File: src/rtl/partition_sweep_ctrl_pkg.sv
// Shared types and width helpers for the partition sweep controller.
package partition_sweep_ctrl_pkg;

    typedef enum logic [1:0] {
        ST_IDLE    = 2'd0,
        ST_SETTLE  = 2'd1,
        ST_CAPTURE = 2'd2,
        ST_DONE    = 2'd3
    } sweep_state_e;

    // mismatch_cnt has to hold 2**n_in, the all-patterns-differ case
    function automatic int unsigned mismatch_cnt_w(input int unsigned n_in);
        return n_in + 32'd1;
    endfunction

    function automatic int unsigned ham_total_w(input int unsigned n_in, input int unsigned n_out);
        return n_in + 32'($clog2(n_out + 32'd1));
    endfunction

endpackage

File: src/rtl/partition_sweep_ctrl_err_accum.sv
// Error metric accumulator: mismatch count, total bit flips and largest absolute error.
module sweep_err_accum
    import partition_sweep_ctrl_pkg::*;
#(
    parameter int unsigned N_IN  = 7,
    parameter int unsigned N_OUT = 4
) (
    input  logic                                  clk,
    input  logic                                  rst_n,
    input  logic                                  clear_i,
    input  logic                                  en_i,
    input  logic [N_OUT-1:0]                      exact_i,
    input  logic [N_OUT-1:0]                      approx_i,
    output logic [mismatch_cnt_w(N_IN)-1:0]       mismatch_cnt_o,
    output logic [ham_total_w(N_IN, N_OUT)-1:0]   ham_total_o,
    output logic [N_OUT-1:0]                      max_abs_err_o
);

    localparam int unsigned MW = mismatch_cnt_w(N_IN);
    localparam int unsigned HW = ham_total_w(N_IN, N_OUT);
    localparam int unsigned PW = $clog2(N_OUT + 1);

    logic [MW-1:0]    mismatch_cnt_q;
    logic [HW-1:0]    ham_total_q;
    logic [N_OUT-1:0] max_abs_err_q;

    logic [N_OUT-1:0] flips_c;
    logic [PW-1:0]    pop_c;
    logic [N_OUT:0]   diff_c;
    logic [N_OUT-1:0] abs_err_c;

    // Difference is taken one bit wider so its sign bit selects the negation
    always_comb begin
        flips_c = exact_i ^ approx_i;
        pop_c   = '0;
        for (int unsigned i = 0; i < N_OUT; i++) begin
            pop_c = pop_c + PW'(flips_c[i]);
        end
        diff_c    = {1'b0, exact_i} - {1'b0, approx_i};
        abs_err_c = diff_c[N_OUT] ? (~diff_c[N_OUT-1:0] + 1'b1) : diff_c[N_OUT-1:0];
    end

    always_ff @(posedge clk or negedge rst_n) begin
        if (!rst_n) begin
            mismatch_cnt_q <= '0;
            ham_total_q    <= '0;
            max_abs_err_q  <= '0;
        end else if (clear_i) begin
            mismatch_cnt_q <= '0;
            ham_total_q    <= '0;
            max_abs_err_q  <= '0;
        end else if (en_i) begin
            mismatch_cnt_q <= mismatch_cnt_q + MW'(flips_c != '0);
            ham_total_q    <= ham_total_q + HW'(pop_c);
            if (abs_err_c > max_abs_err_q) begin
                max_abs_err_q <= abs_err_c;
            end
        end
    end

    assign mismatch_cnt_o = mismatch_cnt_q;
    assign ham_total_o    = ham_total_q;
    assign max_abs_err_o  = max_abs_err_q;

endmodule

File: src/rtl/partition_sweep_ctrl.sv
// Exhaustive input sweep comparing an exact and an approximate partition.
module partition_sweep_ctrl
    import partition_sweep_ctrl_pkg::*;
#(
    parameter int unsigned N_IN   = 7,
    parameter int unsigned N_OUT  = 4,
    parameter int unsigned SETTLE = 2
) (
    input  logic                                  clk,
    input  logic                                  rst_n,
    input  logic                                  start,
    input  logic                                  abort,
    output logic [N_IN-1:0]                       pi_o,
    input  logic [N_OUT-1:0]                      po_exact_i,
    input  logic [N_OUT-1:0]                      po_approx_i,
    output logic                                  busy,
    output logic                                  done,
    output logic                                  aborted,
    output logic [mismatch_cnt_w(N_IN)-1:0]       mismatch_cnt,
    output logic [ham_total_w(N_IN, N_OUT)-1:0]   ham_total,
    output logic [N_OUT-1:0]                      max_abs_err
);

    localparam int unsigned CW       = (SETTLE > 0) ? $clog2(SETTLE + 1) : 1;
    localparam logic [N_IN-1:0] PI_LAST = '1;
    // With no settle time every pattern goes straight to capture
    localparam sweep_state_e ST_FIRST = (SETTLE == 0) ? ST_CAPTURE : ST_SETTLE;

    sweep_state_e    state_q, state_d;
    logic [N_IN-1:0] pi_q, pi_d;
    logic [CW-1:0]   cnt_q, cnt_d;
    logic            busy_q, busy_d;
    logic            done_q, done_d;
    logic            aborted_q, aborted_d;
    logic            clear_c;
    logic            capture_c;

    always_ff @(posedge clk or negedge rst_n) begin
        if (!rst_n) begin
            state_q   <= ST_IDLE;
            pi_q      <= '0;
            cnt_q     <= '0;
            busy_q    <= 1'b0;
            done_q    <= 1'b0;
            aborted_q <= 1'b0;
        end else begin
            state_q   <= state_d;
            pi_q      <= pi_d;
            cnt_q     <= cnt_d;
            busy_q    <= busy_d;
            done_q    <= done_d;
            aborted_q <= aborted_d;
        end
    end

    always_comb begin
        state_d   = state_q;
        pi_d      = pi_q;
        cnt_d     = cnt_q;
        aborted_d = aborted_q;
        clear_c   = 1'b0;
        capture_c = 1'b0;
        unique case (state_q)
            ST_IDLE: begin
                if (start) begin
                    pi_d      = '0;
                    cnt_d     = CW'(SETTLE);
                    aborted_d = 1'b0;
                    clear_c   = 1'b1;
                    state_d   = ST_FIRST;
                end
            end
            ST_SETTLE: begin
                if (abort) begin
                    aborted_d = 1'b1;
                    state_d   = ST_DONE;
                end else if (cnt_q <= CW'(1)) begin
                    state_d = ST_CAPTURE;
                end else begin
                    cnt_d = cnt_q - CW'(1);
                end
            end
            ST_CAPTURE: begin
                if (abort) begin
                    aborted_d = 1'b1;
                    state_d   = ST_DONE;
                end else begin
                    capture_c = 1'b1;
                    if (pi_q == PI_LAST) begin
                        state_d = ST_DONE;
                    end else begin
                        pi_d    = pi_q + 1'b1;
                        cnt_d   = CW'(SETTLE);
                        state_d = ST_FIRST;
                    end
                end
            end
            ST_DONE: begin
                state_d = ST_IDLE;
            end
            default: begin
                state_d = ST_IDLE;
            end
        endcase
        busy_d = (state_d != ST_IDLE);
        done_d = (state_d == ST_DONE);
    end

    sweep_err_accum #(
        .N_IN  (N_IN),
        .N_OUT (N_OUT)
    ) u_accum (
        .clk            (clk),
        .rst_n          (rst_n),
        .clear_i        (clear_c),
        .en_i           (capture_c),
        .exact_i        (po_exact_i),
        .approx_i       (po_approx_i),
        .mismatch_cnt_o (mismatch_cnt),
        .ham_total_o    (ham_total),
        .max_abs_err_o  (max_abs_err)
    );

    assign pi_o    = pi_q;
    assign busy    = busy_q;
    assign done    = done_q;
    assign aborted = aborted_q;

endmodule

File: config.mk
export PLATFORM = ihp-sg13g2
export DESIGN_NAME = partition_sweep_ctrl
export DESIGN_NICKNAME = d
export VERILOG_FILES = /design/src/rtl/partition_sweep_ctrl_pkg.sv /design/src/rtl/partition_sweep_ctrl_err_accum.sv /design/src/rtl/partition_sweep_ctrl.sv
export SDC_FILE = /design/constraint.sdc
export NUM_CORES = 1
export LEC_CHECK = 0
export ABC_AREA = 1
export BUFFER_PORTS_ARGS = -buffer_cell sg13g2_buf_2
export CAP_MARGIN = 20
export CORE_ASPECT_RATIO = 0.6
export CORE_MARGIN = 20
export CORE_UTILIZATION = 27
export CTS_BUF_LIST = sg13g2_buf_2 sg13g2_buf_4 sg13g2_buf_8
export CTS_CLUSTER_DIAMETER = 80
export DETAILED_ROUTE_END_ITERATION = 12
export GPL_ROUTABILITY_DRIVEN = 0
export SLEW_MARGIN = 10
export SYNTH_ARGS = -nofsm -noshare
export SYNTH_HDL_FRONTEND = slang
export SYNTH_SLANG_ARGS = --single-unit
File: constraint.sdc
create_clock -name clk -period 1.8 [get_ports clk]
set_clock_uncertainty 0.2 [all_clocks]
set_input_delay 0.36 -clock clk [delete_from_list [all_inputs] [get_ports clk]]
set_output_delay 0.36 -clock clk [all_outputs]
set_load 0.005 [all_outputs]
==> impl_metrics.xml, run 1 <==
<?xml version="1.0" encoding="UTF-8"?>
<metrics>
  <group name="run_status">
    <metric name="status" unit="">complete, but fails checks</metric>
    <metric name="failed_checks" unit="">setup timing</metric>
  </group>
  <group name="floorplanning">
    <metric name="dieArea" unit="um^2">24910</metric>
    <metric name="well_tap_cell_count" unit="">0</metric>
    <metric name="floorplan.initialDensity" unit="%">28.23</metric>
    <metric name="die_height" unit="um">130.5</metric>
    <metric name="coreArea" unit="um^2">13060</metric>
    <metric name="rows" unit="">23</metric>
    <metric name="fp.dieW" unit="um">190.9</metric>
    <metric name="io_pins" unit="">44</metric>
  </group>
  <group name="synth">
    <metric name="synth_mux_area_share" unit="%">0</metric>
    <metric name="synth_compound_gate_area_share" unit="%">9.940</metric>
    <metric name="synth-warning-count" unit="">1</metric>
    <metric name="synth_area" unit="um^2">3687</metric>
    <metric name="yosysSeqAreaShare" unit="%">47.84</metric>
    <metric name="synth_top_area_cell" unit="">sg13g2_dfrbpq_1</metric>
    <metric name="post_synth_num_cell_types" unit="">29</metric>
    <metric name="netlist.area_leader.share" unit="%">47.84</metric>
    <metric name="synth-xor-area-share" unit="%">3.937</metric>
    <metric name="synth-seq-cells" unit="">36</metric>
    <metric name="synth_ff_type" unit="">sg13g2_dfrbpq_1</metric>
    <metric name="synth_comb_area_leader" unit="">simple AND/OR/NAND/NOR gates</metric>
    <metric name="synth_simple_gate_area_share" unit="%">32.23</metric>
    <metric name="syn-instance-count" unit="">260</metric>
    <metric name="postSynthAreaPerCell" unit="um^2">14.18</metric>
    <metric name="synth_area_leaders" unit="">sg13g2_dfrbpq_1 (48%), sg13g2_nand2_1 (6.9%), sg13g2_nor2_1 (6.9%)</metric>
    <metric name="syn-num-nets" unit="">272</metric>
  </group>
  <group name="timing">
    <metric name="grt_setup_unrepaired" unit="">yes</metric>
    <metric name="max_freq" unit="MHz">552.4</metric>
    <metric name="fin_ws" unit="ns">-0.01019</metric>
    <metric name="finalSetupViolCount" unit="">3</metric>
    <metric name="min_period_over_period" unit="%">100.6</metric>
    <metric name="slew_headroom" unit="%">90.60</metric>
    <metric name="finalCriticalPeriod" unit="ns">1.810</metric>
    <metric name="worst_slew_pin_slew" unit="ns">0.2358</metric>
    <metric name="final-max-slew-violation-count" unit="">0</metric>
    <metric name="drv_fanout" unit="">0</metric>
    <metric name="hold_violations" unit="">0</metric>
  </group>
  <group name="clocking">
    <metric name="worstSkewPairLatency" unit="ns">0.17</metric>
    <metric name="cts.sinks" unit="">36</metric>
    <metric name="cts.clk_slew.worst_paths" unit="ns">0.03</metric>
    <metric name="cts_hold_buf" unit="">0</metric>
    <metric name="cts-root-to-sink-buffers" unit="">2</metric>
    <metric name="cts_root_buffer" unit="">sg13g2_buf_8</metric>
    <metric name="numCtsBuffers" unit="">9</metric>
    <metric name="htreeDepth" unit="">3</metric>
    <metric name="tritoncts" unit="">built</metric>
  </group>
  <group name="worst_hold_path">
    <metric name="worstHoldPathType" unit="">reg -&gt; reg</metric>
  </group>
  <group name="grt">
    <metric name="grt_antenna_before_repair" unit="">0</metric>
    <metric name="wire_length_of_the_first_global_routing_pass" unit="um">13220</metric>
    <metric name="grt_start_max_net_pins" unit="">9</metric>
    <metric name="first_global_vias" unit="">2157</metric>
    <metric name="grt_usage" unit="%">4.637</metric>
    <metric name="global_route_overflow" unit="">0</metric>
  </group>
  <group name="worst_setup_path">
    <metric name="worst-path-max-fanout" unit="">4</metric>
    <metric name="critical_path.cell_chain" unit="">buf_8 &gt; xnor2_1 &gt; nand2_2 &gt; nand3b_1 &gt; nand2_2 &gt; nand3_1 &gt; xnor2_1 &gt; nor2b_2 &gt; nor2b_2 &gt; nor3_2 &gt; buf_2 &gt; nor2_2 &gt; nor2_2</metric>
    <metric name="worst_path_max_delay_cell" unit="">sg13g2_xnor2_1</metric>
    <metric name="critPathTopFamily" unit="">simple AND/OR/NAND/NOR gates</metric>
    <metric name="cp.arrival" unit="ns">1.66</metric>
    <metric name="crit_path_end_kind" unit="">register</metric>
    <metric name="worst_setup_path_start_kind" unit="">input pin</metric>
    <metric name="slowest_delay" unit="ns">0.15</metric>
    <metric name="timing_worst_setup_path_type" unit="">in -&gt; reg</metric>
    <metric name="critPathBufInv" unit="">2</metric>
    <metric name="required" unit="ns">1.65</metric>
  </group>
  <group name="final_layout">
    <metric name="final_layout_size_suffix_gt1_share" unit="%">26.29</metric>
    <metric name="finalNonFillerCells" unit="">388</metric>
    <metric name="area_growth" unit="%">37.16</metric>
    <metric name="layout.core_utilization" unit="%">38.71</metric>
    <metric name="final_common_cell" unit="">sg13g2_buf_1</metric>
    <metric name="layout.nets" unit="">398</metric>
    <metric name="num_antenna_cells" unit="">0</metric>
    <metric name="mostFrequentLayoutCells" unit="">sg13g2_buf_1 (68), sg13g2_buf_2 (45), sg13g2_inv_1 (39)</metric>
    <metric name="final_cell_area" unit="um^2">5057</metric>
  </group>
  <group name="route">
    <metric name="total_detailed_routing_wirelength" unit="um">8506</metric>
    <metric name="drt_pass1_iterations" unit="">4</metric>
    <metric name="detailroute.via_count" unit="">2109</metric>
    <metric name="drc_errors" unit="">0</metric>
    <metric name="route.antenna.remaining_nets" unit="">0</metric>
    <metric name="avgRoutedWirePerCell" unit="um">21.92</metric>
    <metric name="drt-vias-per-instance" unit="">5.436</metric>
    <metric name="count_of_routing_violations_after_the_opening_detailed_route_iteration" unit="">96</metric>
  </group>
  <group name="placed_design">
    <metric name="post-dp-hpwl" unit="um">6530</metric>
    <metric name="place_inst" unit="">347</metric>
    <metric name="post_dp_cell_area" unit="um^2">4398</metric>
    <metric name="portBuffers" unit="">43</metric>
  </group>
  <group name="power">
    <metric name="leakage_power_summed_over_all_cells" unit="nW">524.8</metric>
    <metric name="power.density_cell_area" unit="nW/um^2">561.1</metric>
    <metric name="power.ir.vdd_worst" unit="mV">10.87</metric>
  </group>
  <group name="run">
    <metric name="cap_violations" unit="">0</metric>
  </group>
</metrics>
layer usage:
layer,routed length (um),global-route usage [%]
Metal3,3946,8.038
Metal4,207,0.1427
Metal2,4352,10.65
Metal5,0,0
cells in the mapped netlist, types with 2 or more instances:
| master | n |
|---|---|
| sg13g2_nand2b_1 | 5 |
| sg13g2_nand3b_1 | 4 |
| sg13g2_dfrbpq_1 | 36 |
| sg13g2_nor2b_1 | 6 |
| sg13g2_xnor2_1 | 7 |
| sg13g2_nor2b_2 | 3 |
| sg13g2_nand4_1 | 3 |
| sg13g2_buf_1 | 2 |
| sg13g2_o21ai_1 | 15 |
| sg13g2_nand2_2 | 7 |
| sg13g2_a21oi_1 | 18 |
| sg13g2_nand3_1 | 13 |
| sg13g2_xor2_1 | 3 |
| sg13g2_or3_1 | 2 |
| sg13g2_inv_1 | 37 |
| sg13g2_nand2_1 | 35 |
| sg13g2_nor3_1 | 12 |
| sg13g2_nor2_1 | 35 |
| sg13g2_nor2_2 | 3 |
| sg13g2_a21oi_2 | 2 |
| sg13g2_and3_1 | 3 |
| sg13g2_and2_1 | 2 |
power breakdown:
part / switching (W) / internal, W
clock network: 0.000217 / 0.000373
registers: 0.0000844 / 0.00134
logic: 0.000466 / 0.000356
total: 0.000767 / 0.00207
area by class of cell:
| class | count | area [um^2] |
|---|---|---|
| clock inverters | 4 | 21.77 |
| multi-input cells | 184 | 1807 |
| fillers | 850 | 8005 |
| repair buffers | 117 | 1040 |
| clock buffers | 9 | 212.3 |
| flip-flops and latches | 36 | 1764 |
| inverters | 38 | 212.3 |
repair_timing:
item                                    CTS  global route
endpoints found under the setup margin    1            19
pin swaps                                12            18
setup buffers                            22            10
gates resized for setup                   2            34
worst paths after layout:
| path | endpoint | cells past startpoint | slack [ns] | from |
|---|---|---|---|---|
| min | aborted | 2 | 0.09 | aborted |
| max | u_accum.ham_total_o[7] | 13 | -0.01 | po_approx_i[0] |
| min reg2reg | aborted | 2 | 0.09 | aborted |
| max reg2reg | pi_o[2] | 14 | 0.15 | pi_o[0] |
| min in group asynchronous | u_accum.ham_total_o[6] | 1 | 0.24 | rst_n |
| max in group asynchronous | u_accum.ham_total_o[4] | 2 | 0.87 | rst_n |
flip-flops by register name, summed over array words and instances (netlist names):
register / cells
aborted: 1
busy: 1
cnt_q: 2
done: 1
pi_o: 7
state_q: 2
u_accum.ham_total_o: 10
u_accum.max_abs_err_o: 4
u_accum.mismatch_cnt_o: 8
worst register-to-register path, stage delays in order (launching register included):
cell,delay (ns)
sg13g2_dfrbpq_1,0.20
sg13g2_nand2_2,0.08
sg13g2_nor2_2,0.07
sg13g2_nand2_1,0.07
sg13g2_nor2_1,0.09
sg13g2_inv_1,0.06
sg13g2_nor2b_1,0.10
sg13g2_nand3_1,0.10
sg13g2_o21ai_1,0.09
sg13g2_nor2b_1,0.09
sg13g2_inv_1,0.07
sg13g2_nor2_2,0.06
sg13g2_inv_2,0.07
sg13g2_a21oi_1,0.06
sg13g2_o21ai_1,0.11
cells by family after synthesis:
| logic type | count (synthesis) |
|---|---|
| xor+xnor | 10 |
| simple gates | 136 |
| flops | 36 |
| buf+inv | 40 |
| compound gates | 38 |
through the flow:
stage                     setup TNS [ns]  total power (W)  setup slack, ns  hold WS, ns
after floorplan                        0         0.001839          0.02629      0.07586
after global placement            -1.043         0.002132          -0.1599      0.08183
after detailed placement          -1.590         0.002157          -0.2009      0.08584
after CTS                              0         0.002792        0.0004211      0.09410
after global routing             -0.9772         0.002991          -0.1271       0.1073
final                           -0.01713         0.002837         -0.01019      0.08949
Note: power is estimated with default switching activity, not from simulation.
==> run 2, diff against run 1 <==
--- a/config.mk
+++ b/config.mk
@@ -5,7 +5,7 @@
 export SDC_FILE = /design/constraint.sdc
 export NUM_CORES = 1
 export LEC_CHECK = 0
-export ABC_AREA = 1
+export ABC_CLOCK_PERIOD_IN_PS = 1800
 export BUFFER_PORTS_ARGS = -buffer_cell sg13g2_buf_2
 export CAP_MARGIN = 20
 export CORE_ASPECT_RATIO = 0.6
@@ -15,6 +15,7 @@
 export CTS_CLUSTER_DIAMETER = 80
 export DETAILED_ROUTE_END_ITERATION = 12
 export GPL_ROUTABILITY_DRIVEN = 0
+export SETUP_SLACK_MARGIN = 0.2
 export SLEW_MARGIN = 10
 export SYNTH_ARGS = -nofsm -noshare
 export SYNTH_HDL_FRONTEND = slang
==> run 2 against run 1 <==
Against the previous run: cell area is 6.8% higher; the run still ends with setup timing unresolved; final cell count rose by 3.6%; global-route usage increased by 0.36 points; worst setup slack got worse by 0.18 ns; clock power decreased by 1%; fmax shrank 8.9%; hold slack improved by 0.026 ns; critical path depth fell by 2; synthesized cell count rose by 3.5%; non-clock buffer count grew 12; utilization fell by 1.0 points.
==> impl_metrics.xml, run 2 <==
<?xml version="1.0" encoding="UTF-8"?>
<metrics>
  <group name="run_status">
    <metric name="status" unit="">complete, but fails checks</metric>
    <metric name="failed_checks" unit="">setup timing</metric>
  </group>
  <group name="placed_design">
    <metric name="post-dp-hpwl" unit="um">7565</metric>
    <metric name="place_inst" unit="">364</metric>
    <metric name="post_dp_cell_area" unit="um^2">4819</metric>
    <metric name="portBuffers" unit="">43</metric>
  </group>
  <group name="synth">
    <metric name="postSynthAreaPerCell" unit="um^2">15.11</metric>
    <metric name="synth_comb_area_leader" unit="">simple AND/OR/NAND/NOR gates</metric>
    <metric name="synth_area_leaders" unit="">sg13g2_dfrbpq_1 (43%), sg13g2_o21ai_1 (6.0%), sg13g2_nor2_1 (5.9%)</metric>
    <metric name="synth_most_common_cell" unit="">sg13g2_dfrbpq_1</metric>
    <metric name="netlist.area_leader.share" unit="%">43.39</metric>
    <metric name="synth_compound_gate_area_share" unit="%">15.00</metric>
    <metric name="yosysSeqAreaShare" unit="%">43.39</metric>
    <metric name="synth_area" unit="um^2">4064</metric>
    <metric name="synth-xor-area-share" unit="%">9.286</metric>
    <metric name="syn-num-nets" unit="">281</metric>
    <metric name="synth_mux_area_share" unit="%">0.9375</metric>
    <metric name="post_synth_num_cell_types" unit="">32</metric>
    <metric name="synth_top_cells_by_count" unit="">sg13g2_dfrbpq_1 (36), sg13g2_nor2_1 (33), sg13g2_nand2_1 (27), sg13g2_o21ai_1 (27)</metric>
    <metric name="synth_top_area_cell" unit="">sg13g2_dfrbpq_1</metric>
    <metric name="synth-warning-count" unit="">1</metric>
    <metric name="syn-instance-count" unit="">269</metric>
    <metric name="synth_ff_type" unit="">sg13g2_dfrbpq_1</metric>
    <metric name="synth_simple_gate_area_share" unit="%">27.32</metric>
    <metric name="synth-seq-cells" unit="">36</metric>
  </group>
  <group name="worst_setup_path">
    <metric name="worst-path-max-fanout" unit="">4</metric>
    <metric name="required" unit="ns">1.64</metric>
    <metric name="worst_setup_path_start_kind" unit="">input pin</metric>
    <metric name="timing_worst_setup_path_type" unit="">in -&gt; reg</metric>
    <metric name="cp.arrival" unit="ns">1.82</metric>
    <metric name="crit_path_end_kind" unit="">register</metric>
  </group>
  <group name="grt">
    <metric name="grt_antenna_before_repair" unit="">0</metric>
    <metric name="global_route_overflow" unit="">0</metric>
    <metric name="wire_length_of_the_first_global_routing_pass" unit="um">15240</metric>
    <metric name="grt_usage" unit="%">4.997</metric>
    <metric name="first_global_vias" unit="">2350</metric>
    <metric name="grt_start_max_net_pins" unit="">9</metric>
  </group>
  <group name="floorplanning">
    <metric name="floorplan.initialDensity" unit="%">28.37</metric>
    <metric name="rows" unit="">24</metric>
    <metric name="io_pins" unit="">44</metric>
    <metric name="coreArea" unit="um^2">14330</metric>
    <metric name="fp.dieW" unit="um">198.4</metric>
    <metric name="die_height" unit="um">135.0</metric>
    <metric name="dieArea" unit="um^2">26790</metric>
    <metric name="well_tap_cell_count" unit="">0</metric>
  </group>
  <group name="timing">
    <metric name="worst_slew_pin_slew" unit="ns">0.2380</metric>
    <metric name="max_freq" unit="MHz">503.4</metric>
    <metric name="finalSetupViolCount" unit="">8</metric>
    <metric name="final-max-slew-violation-count" unit="">0</metric>
    <metric name="fin_ws" unit="ns">-0.1865</metric>
    <metric name="hold_violations" unit="">0</metric>
    <metric name="drv_fanout" unit="">0</metric>
    <metric name="slew_headroom" unit="%">90.51</metric>
    <metric name="finalCriticalPeriod" unit="ns">1.986</metric>
    <metric name="grt_setup_unrepaired" unit="">yes</metric>
    <metric name="min_period_over_period" unit="%">110.4</metric>
  </group>
  <group name="power">
    <metric name="power.ir.vdd_worst" unit="mV">4.536</metric>
    <metric name="power.density_cell_area" unit="nW/um^2">537.7</metric>
    <metric name="leakage_power_summed_over_all_cells" unit="nW">584.3</metric>
    <metric name="totalPowerFinal" unit="W">0.002903</metric>
  </group>
  <group name="final_layout">
    <metric name="final_layout_size_suffix_gt1_share" unit="%">20.40</metric>
    <metric name="final_common_cell" unit="">sg13g2_buf_1</metric>
    <metric name="mostFrequentLayoutCells" unit="">sg13g2_buf_1 (73), sg13g2_buf_2 (48), sg13g2_dfrbpq_1 (36)</metric>
    <metric name="num_antenna_cells" unit="">0</metric>
    <metric name="final_cell_area" unit="um^2">5400</metric>
    <metric name="layout.nets" unit="">412</metric>
    <metric name="layout.core_utilization" unit="%">37.69</metric>
    <metric name="largest_register_ffs" unit="">10</metric>
    <metric name="area_growth" unit="%">32.86</metric>
    <metric name="finalNonFillerCells" unit="">402</metric>
  </group>
  <group name="clocking">
    <metric name="cts-root-to-sink-buffers" unit="">2</metric>
    <metric name="numCtsBuffers" unit="">9</metric>
    <metric name="tritoncts" unit="">built</metric>
    <metric name="cts.sinks" unit="">36</metric>
    <metric name="cts_hold_buf" unit="">0</metric>
    <metric name="cts_root_buffer" unit="">sg13g2_buf_8</metric>
    <metric name="htreeDepth" unit="">3</metric>
    <metric name="cts.clk_slew.worst_paths" unit="ns">0.02</metric>
    <metric name="worstSkewPairLatency" unit="ns">0.17</metric>
  </group>
  <group name="route">
    <metric name="route.antenna.remaining_nets" unit="">0</metric>
    <metric name="drc_errors" unit="">0</metric>
    <metric name="drt-vias-per-instance" unit="">5.789</metric>
    <metric name="total_detailed_routing_wirelength" unit="um">9611</metric>
    <metric name="count_of_routing_violations_after_the_opening_detailed_route_iteration" unit="">142</metric>
    <metric name="avgRoutedWirePerCell" unit="um">23.91</metric>
    <metric name="drt_pass1_iterations" unit="">4</metric>
    <metric name="detailroute.via_count" unit="">2327</metric>
  </group>
  <group name="run">
    <metric name="cap_violations" unit="">0</metric>
  </group>
  <group name="worst_hold_path">
    <metric name="worstHoldPathType" unit="">reg -&gt; reg</metric>
  </group>
</metrics>
## run 2: cell types whose count changed after synthesis, moves of 6 or more
cell / change
sg13g2_inv_1: -25
sg13g2_o21ai_1: +12
sg13g2_xor2_1: +11
sg13g2_nand2_1: -8
sg13g2_a221oi_1: +7
sg13g2_nand2_2: -7
sg13g2_nor3_1: -6
## run 2: layer usage
metal | global-route usage [%] | up-vias | routed length (um) | part of all wire (%)
Metal5 | 0 | - | 5 | 0.052
Metal4 | 0 | 2 | 194 | 2.0
Metal3 | 8.939 | 46 | 4728 | 49
Metal2 | 11.32 | 1053 | 4683 | 49
Metal1 | - | 1226 | - | -
## run 2: worst paths after layout
path | from | endpoint | slack [ns] | depth (start not counted)
hold / removal | pi_o[6] | pi_o[6] | 0.12 | 2
max in group asynchronous | rst_n | u_accum.max_abs_err_o[1] | 0.87 | 2
setup / recovery | po_exact_i[0] | u_accum.max_abs_err_o[1] | -0.19 | 11
setup reg to reg | u_accum.max_abs_err_o[0] | u_accum.max_abs_err_o[1] | 0.18 | 8
hold reg to reg | pi_o[6] | pi_o[6] | 0.12 | 2
min in group asynchronous | rst_n | cnt_q[0] | 0.23 | 1
## run 2: layout make-up
type                            count  area, um^2
Clock inverter                      4       21.77
Fill cell                         940        8927
Clock buffer                        9       212.3
Timing Repair Buffer              129        1167
Multi-Input combinational cell    212        2170
Inverter                           12       65.32
Sequential cell                    36        1764
## run 2: what timing repair did
action,4_1_cts,5_1_grt
pin swaps,17,17
hold endpoints to repair,0,0
setup buffers,17,8
gates resized for setup,18,8
cloned,0,0
endpoints found under the setup margin,25,24
## run 2: report_power, final
part / switching (W) / internal [W]
sequential: 0.000143 / 0.00136
combinational: 0.000422 / 0.000397
clock: 0.000211 / 0.000373
total: 0.000776 / 0.00213
## run 2: cells by family (layout without fill, tap and decap cells)
| logic type | count (synthesis) | in the layout |
|---|---|---|
| AND/OR/NAND/NOR | 125 | 125 |
| XOR/XNOR | 26 | 26 |
| buffers and inverters | 21 | 154 |
| flip-flops | 36 | 36 |
| AO/OA/AOI/OAI | 59 | 59 |
| multiplexers | 2 | 2 |
## run 2: critical path, cell delays in order
cell and delay [ns]:
sg13g2_buf_16 0.06, sg13g2_nand2b_2 0.12, sg13g2_o21ai_1 0.20, sg13g2_a21o_2 0.19
sg13g2_nand4_1 0.12, sg13g2_nand4_1 0.09, sg13g2_buf_1 0.09, sg13g2_a221oi_1 0.08
sg13g2_a221oi_1 0.25, sg13g2_mux2_2 0.23, sg13g2_o21ai_1 0.03
## run 2: metrics by stage
step                setup slack [ns]  hold WS (ns)  setup TNS, ns
global route                 -0.2855        0.1354         -1.588
finish                       -0.1865        0.1156        -0.6595
detailed placement           -0.3237        0.1048         -2.945
floorplan                    -0.1086       0.07913        -0.3125
CTS                         -0.09576        0.1145        -0.2783
global placement             -0.2274       0.09830         -1.608
==> run 3, diff against run 2 <==
--- a/config.mk
+++ b/config.mk
@@ -8,13 +8,13 @@
 export ABC_CLOCK_PERIOD_IN_PS = 1800
 export BUFFER_PORTS_ARGS = -buffer_cell sg13g2_buf_2
 export CAP_MARGIN = 20
-export CORE_ASPECT_RATIO = 0.6
 export CORE_MARGIN = 20
 export CORE_UTILIZATION = 27
 export CTS_BUF_LIST = sg13g2_buf_2 sg13g2_buf_4 sg13g2_buf_8
 export CTS_CLUSTER_DIAMETER = 80
 export DETAILED_ROUTE_END_ITERATION = 12
 export GPL_ROUTABILITY_DRIVEN = 0
+export RECOVER_POWER = 25
 export SETUP_SLACK_MARGIN = 0.2
 export SLEW_MARGIN = 10
 export SYNTH_ARGS = -nofsm -noshare
==> run 3 against run 2 <==
Against the previous run: the flow still finishes with violations (setup timing); via count shrank 5.5%; hold slack lost 0.012 ns; non-clock buffer count shrank 10; first-iteration DRC count shrank 11%; routed wire length shrank 11%.
==> impl_metrics.xml, run 3 (synthesis results as in run 2) <==
<?xml version="1.0" encoding="UTF-8"?>
<metrics>
  <group name="route">
    <metric name="wl_metal4" unit="um">148</metric>
    <metric name="avgRoutedWirePerCell" unit="um">21.80</metric>
    <metric name="drt_pass1_iterations" unit="">4</metric>
    <metric name="route.antenna.remaining_nets" unit="">0</metric>
    <metric name="drt-vias-per-instance" unit="">5.610</metric>
    <metric name="wl_metal2" unit="um">4793</metric>
    <metric name="drc_errors" unit="">0</metric>
    <metric name="total_detailed_routing_wirelength" unit="um">8545</metric>
    <metric name="detailroute.via_count" unit="">2199</metric>
    <metric name="count_of_routing_violations_after_the_opening_detailed_route_iteration" unit="">127</metric>
    <metric name="wl_metal3" unit="um">3603</metric>
    <metric name="highest-signal-layer" unit="">Metal4</metric>
  </group>
  <group name="grt">
    <metric name="grt_usage" unit="%">4.561</metric>
    <metric name="wire_length_of_the_first_global_routing_pass" unit="um">13800</metric>
    <metric name="global_route_overflow" unit="">0</metric>
    <metric name="grt_start_max_net_pins" unit="">9</metric>
    <metric name="grt_antenna_before_repair" unit="">0</metric>
    <metric name="first_global_vias" unit="">2220</metric>
  </group>
  <group name="clocking">
    <metric name="tritoncts" unit="">built</metric>
    <metric name="cts_hold_buf" unit="">0</metric>
    <metric name="cts.sinks" unit="">36</metric>
    <metric name="cts.clk_slew.worst_paths" unit="ns">0.04</metric>
    <metric name="numCtsBuffers" unit="">9</metric>
    <metric name="cts_root_buffer" unit="">sg13g2_buf_4</metric>
    <metric name="cts-root-to-sink-buffers" unit="">2</metric>
    <metric name="htreeDepth" unit="">3</metric>
    <metric name="worstSkewPairLatency" unit="ns">0.23</metric>
  </group>
  <group name="timing">
    <metric name="max_freq" unit="MHz">540.3</metric>
    <metric name="grt_setup_unrepaired" unit="">yes</metric>
    <metric name="hold_violations" unit="">0</metric>
    <metric name="slew_headroom" unit="%">90.24</metric>
    <metric name="worst_slew_pin_slew" unit="ns">0.2447</metric>
    <metric name="finalSetupViolCount" unit="">3</metric>
    <metric name="fin_ws" unit="ns">-0.05089</metric>
    <metric name="final-max-slew-violation-count" unit="">0</metric>
    <metric name="drv_fanout" unit="">0</metric>
    <metric name="finalCriticalPeriod" unit="ns">1.851</metric>
    <metric name="min_period_over_period" unit="%">102.8</metric>
  </group>
  <group name="floorplanning">
    <metric name="well_tap_cell_count" unit="">0</metric>
    <metric name="fp.dieW" unit="um">162.7</metric>
    <metric name="die_height" unit="um">162.7</metric>
    <metric name="dieArea" unit="um^2">26470</metric>
    <metric name="io_pins" unit="">44</metric>
    <metric name="floorplan.initialDensity" unit="%">28.34</metric>
    <metric name="rows" unit="">31</metric>
    <metric name="coreArea" unit="um^2">14340</metric>
  </group>
  <group name="worst_hold_path">
    <metric name="worstHoldPathType" unit="">reg -&gt; reg</metric>
  </group>
  <group name="final_layout">
    <metric name="layout.nets" unit="">402</metric>
    <metric name="final_layout_size_suffix_gt1_share" unit="%">21.43</metric>
    <metric name="num_antenna_cells" unit="">0</metric>
    <metric name="fillerInstances" unit="">942</metric>
    <metric name="mostFrequentLayoutCells" unit="">sg13g2_buf_1 (66), sg13g2_buf_2 (43), sg13g2_dfrbpq_1 (36)</metric>
    <metric name="layout.core_utilization" unit="%">37.04</metric>
    <metric name="largest_register_ffs" unit="">10</metric>
    <metric name="final_common_cell" unit="">sg13g2_buf_1</metric>
    <metric name="area_growth" unit="%">30.71</metric>
  </group>
  <group name="worst_setup_path">
    <metric name="timing_worst_setup_path_type" unit="">in -&gt; reg</metric>
    <metric name="critPathBufInv" unit="">1</metric>
    <metric name="setup.reg_to_reg.worst_slack" unit="ns">0.23</metric>
    <metric name="worst-path-max-fanout" unit="">4</metric>
    <metric name="required" unit="ns">1.70</metric>
    <metric name="worst_setup_path_start_kind" unit="">input pin</metric>
    <metric name="cp.arrival" unit="ns">1.75</metric>
    <metric name="slowest_delay" unit="ns">0.26</metric>
    <metric name="critPathTopFamily" unit="">compound AO/OA/AOI/OAI gates</metric>
    <metric name="crit_path_end_kind" unit="">register</metric>
    <metric name="worst_path_max_delay_cell" unit="">sg13g2_a221oi_1</metric>
    <metric name="critical_path.cell_chain" unit="">buf_16 &gt; nand2b_2 &gt; o21ai_1 &gt; a21o_2 &gt; nand4_1 &gt; nand4_1 &gt; a221oi_1 &gt; a221oi_1 &gt; mux2_2 &gt; o21ai_1</metric>
  </group>
  <group name="power">
    <metric name="leakage_power_summed_over_all_cells" unit="nW">589.8</metric>
    <metric name="power.density_cell_area" unit="nW/um^2">503.0</metric>
    <metric name="power.ir.vdd_worst" unit="mV">5.375</metric>
  </group>
  <group name="run_status">
    <metric name="failed_checks" unit="">setup timing</metric>
    <metric name="status" unit="">complete, but fails checks</metric>
  </group>
  <group name="run">
    <metric name="cap_violations" unit="">0</metric>
  </group>
  <group name="placed_design">
    <metric name="portBuffers" unit="">43</metric>
    <metric name="post-dp-hpwl" unit="um">6609</metric>
    <metric name="place_ws" unit="ns">-0.2613</metric>
  </group>
</metrics>
run 3: tightest hold or removal path: cells and delay by family (launching register included):
kind | cells | cell delay (ns)
AOI/OAI and AO/OA | 2 | 0.08
DFF | 1 | 0.19
run 3: timing repair:
action | CTS | global route
setup buffers | 7 | 11
cloned | 0 | 0
pin swaps | 18 | 24
endpoints found under the hold margin | 0 | 0
endpoints found under the setup margin | 16 | 23
gates resized for setup | 8 | 26
run 3: path summary, 6_finish.rpt:
kind,from,end,cells after the start
setup / recovery,po_exact_i[0],u_accum.max_abs_err_o[1],10
hold / removal,aborted,aborted,2
setup reg to reg,u_accum.max_abs_err_o[1],u_accum.max_abs_err_o[1],7
hold reg to reg,aborted,aborted,2
max in group asynchronous,rst_n,u_accum.ham_total_o[4],3
min in group asynchronous,rst_n,pi_o[1],1
run 3: metal layers:
| metal | global-route usage, % | up-vias |
|---|---|---|
| Metal5 | 0 | - |
| Metal4 | 0.01734 | 0 |
| Metal3 | 6.863 | 34 |
| Metal2 | 11.98 | 958 |
| Metal1 | - | 1207 |
run 3: cell type report:
type                       instances  area, um^2  share of cell area (%)
multi-input combinational        212        2192                   41.26
sequential                        36        1764                   33.20
timing repair buffer             119        1139                   21.45
clock buffer                       9       130.6                   2.459
inverter                          12       65.32                   1.230
clock inverter                     4       21.77                  0.4098
run 3: power breakdown:
part	switching [W]	total (W)	internal (W)
registers	0.000144	0.00150	0.00135
clock network	0.000188	0.000378	0.000190
logic	0.000395	0.000797	0.000402
run 3: stage by stage:
stage | total power, W | area [um^2] | std cells | hold slack, ns | setup TNS (ns)
finish | 0.002672 | 5313 | 392 | 0.1034 | -0.1235
global route | 0.002830 | 5313 | 392 | 0.1111 | -0.4794
CTS | 0.002643 | 5071 | 381 | 0.1013 | 0
detailed placement | 0.002238 | 4803 | 361 | 0.09061 | -2.078
global placement | 0.002224 | 4803 | 361 | 0.08744 | -1.584
floorplan | 0.001919 | 4097 | 269 | 0.07913 | -0.3125
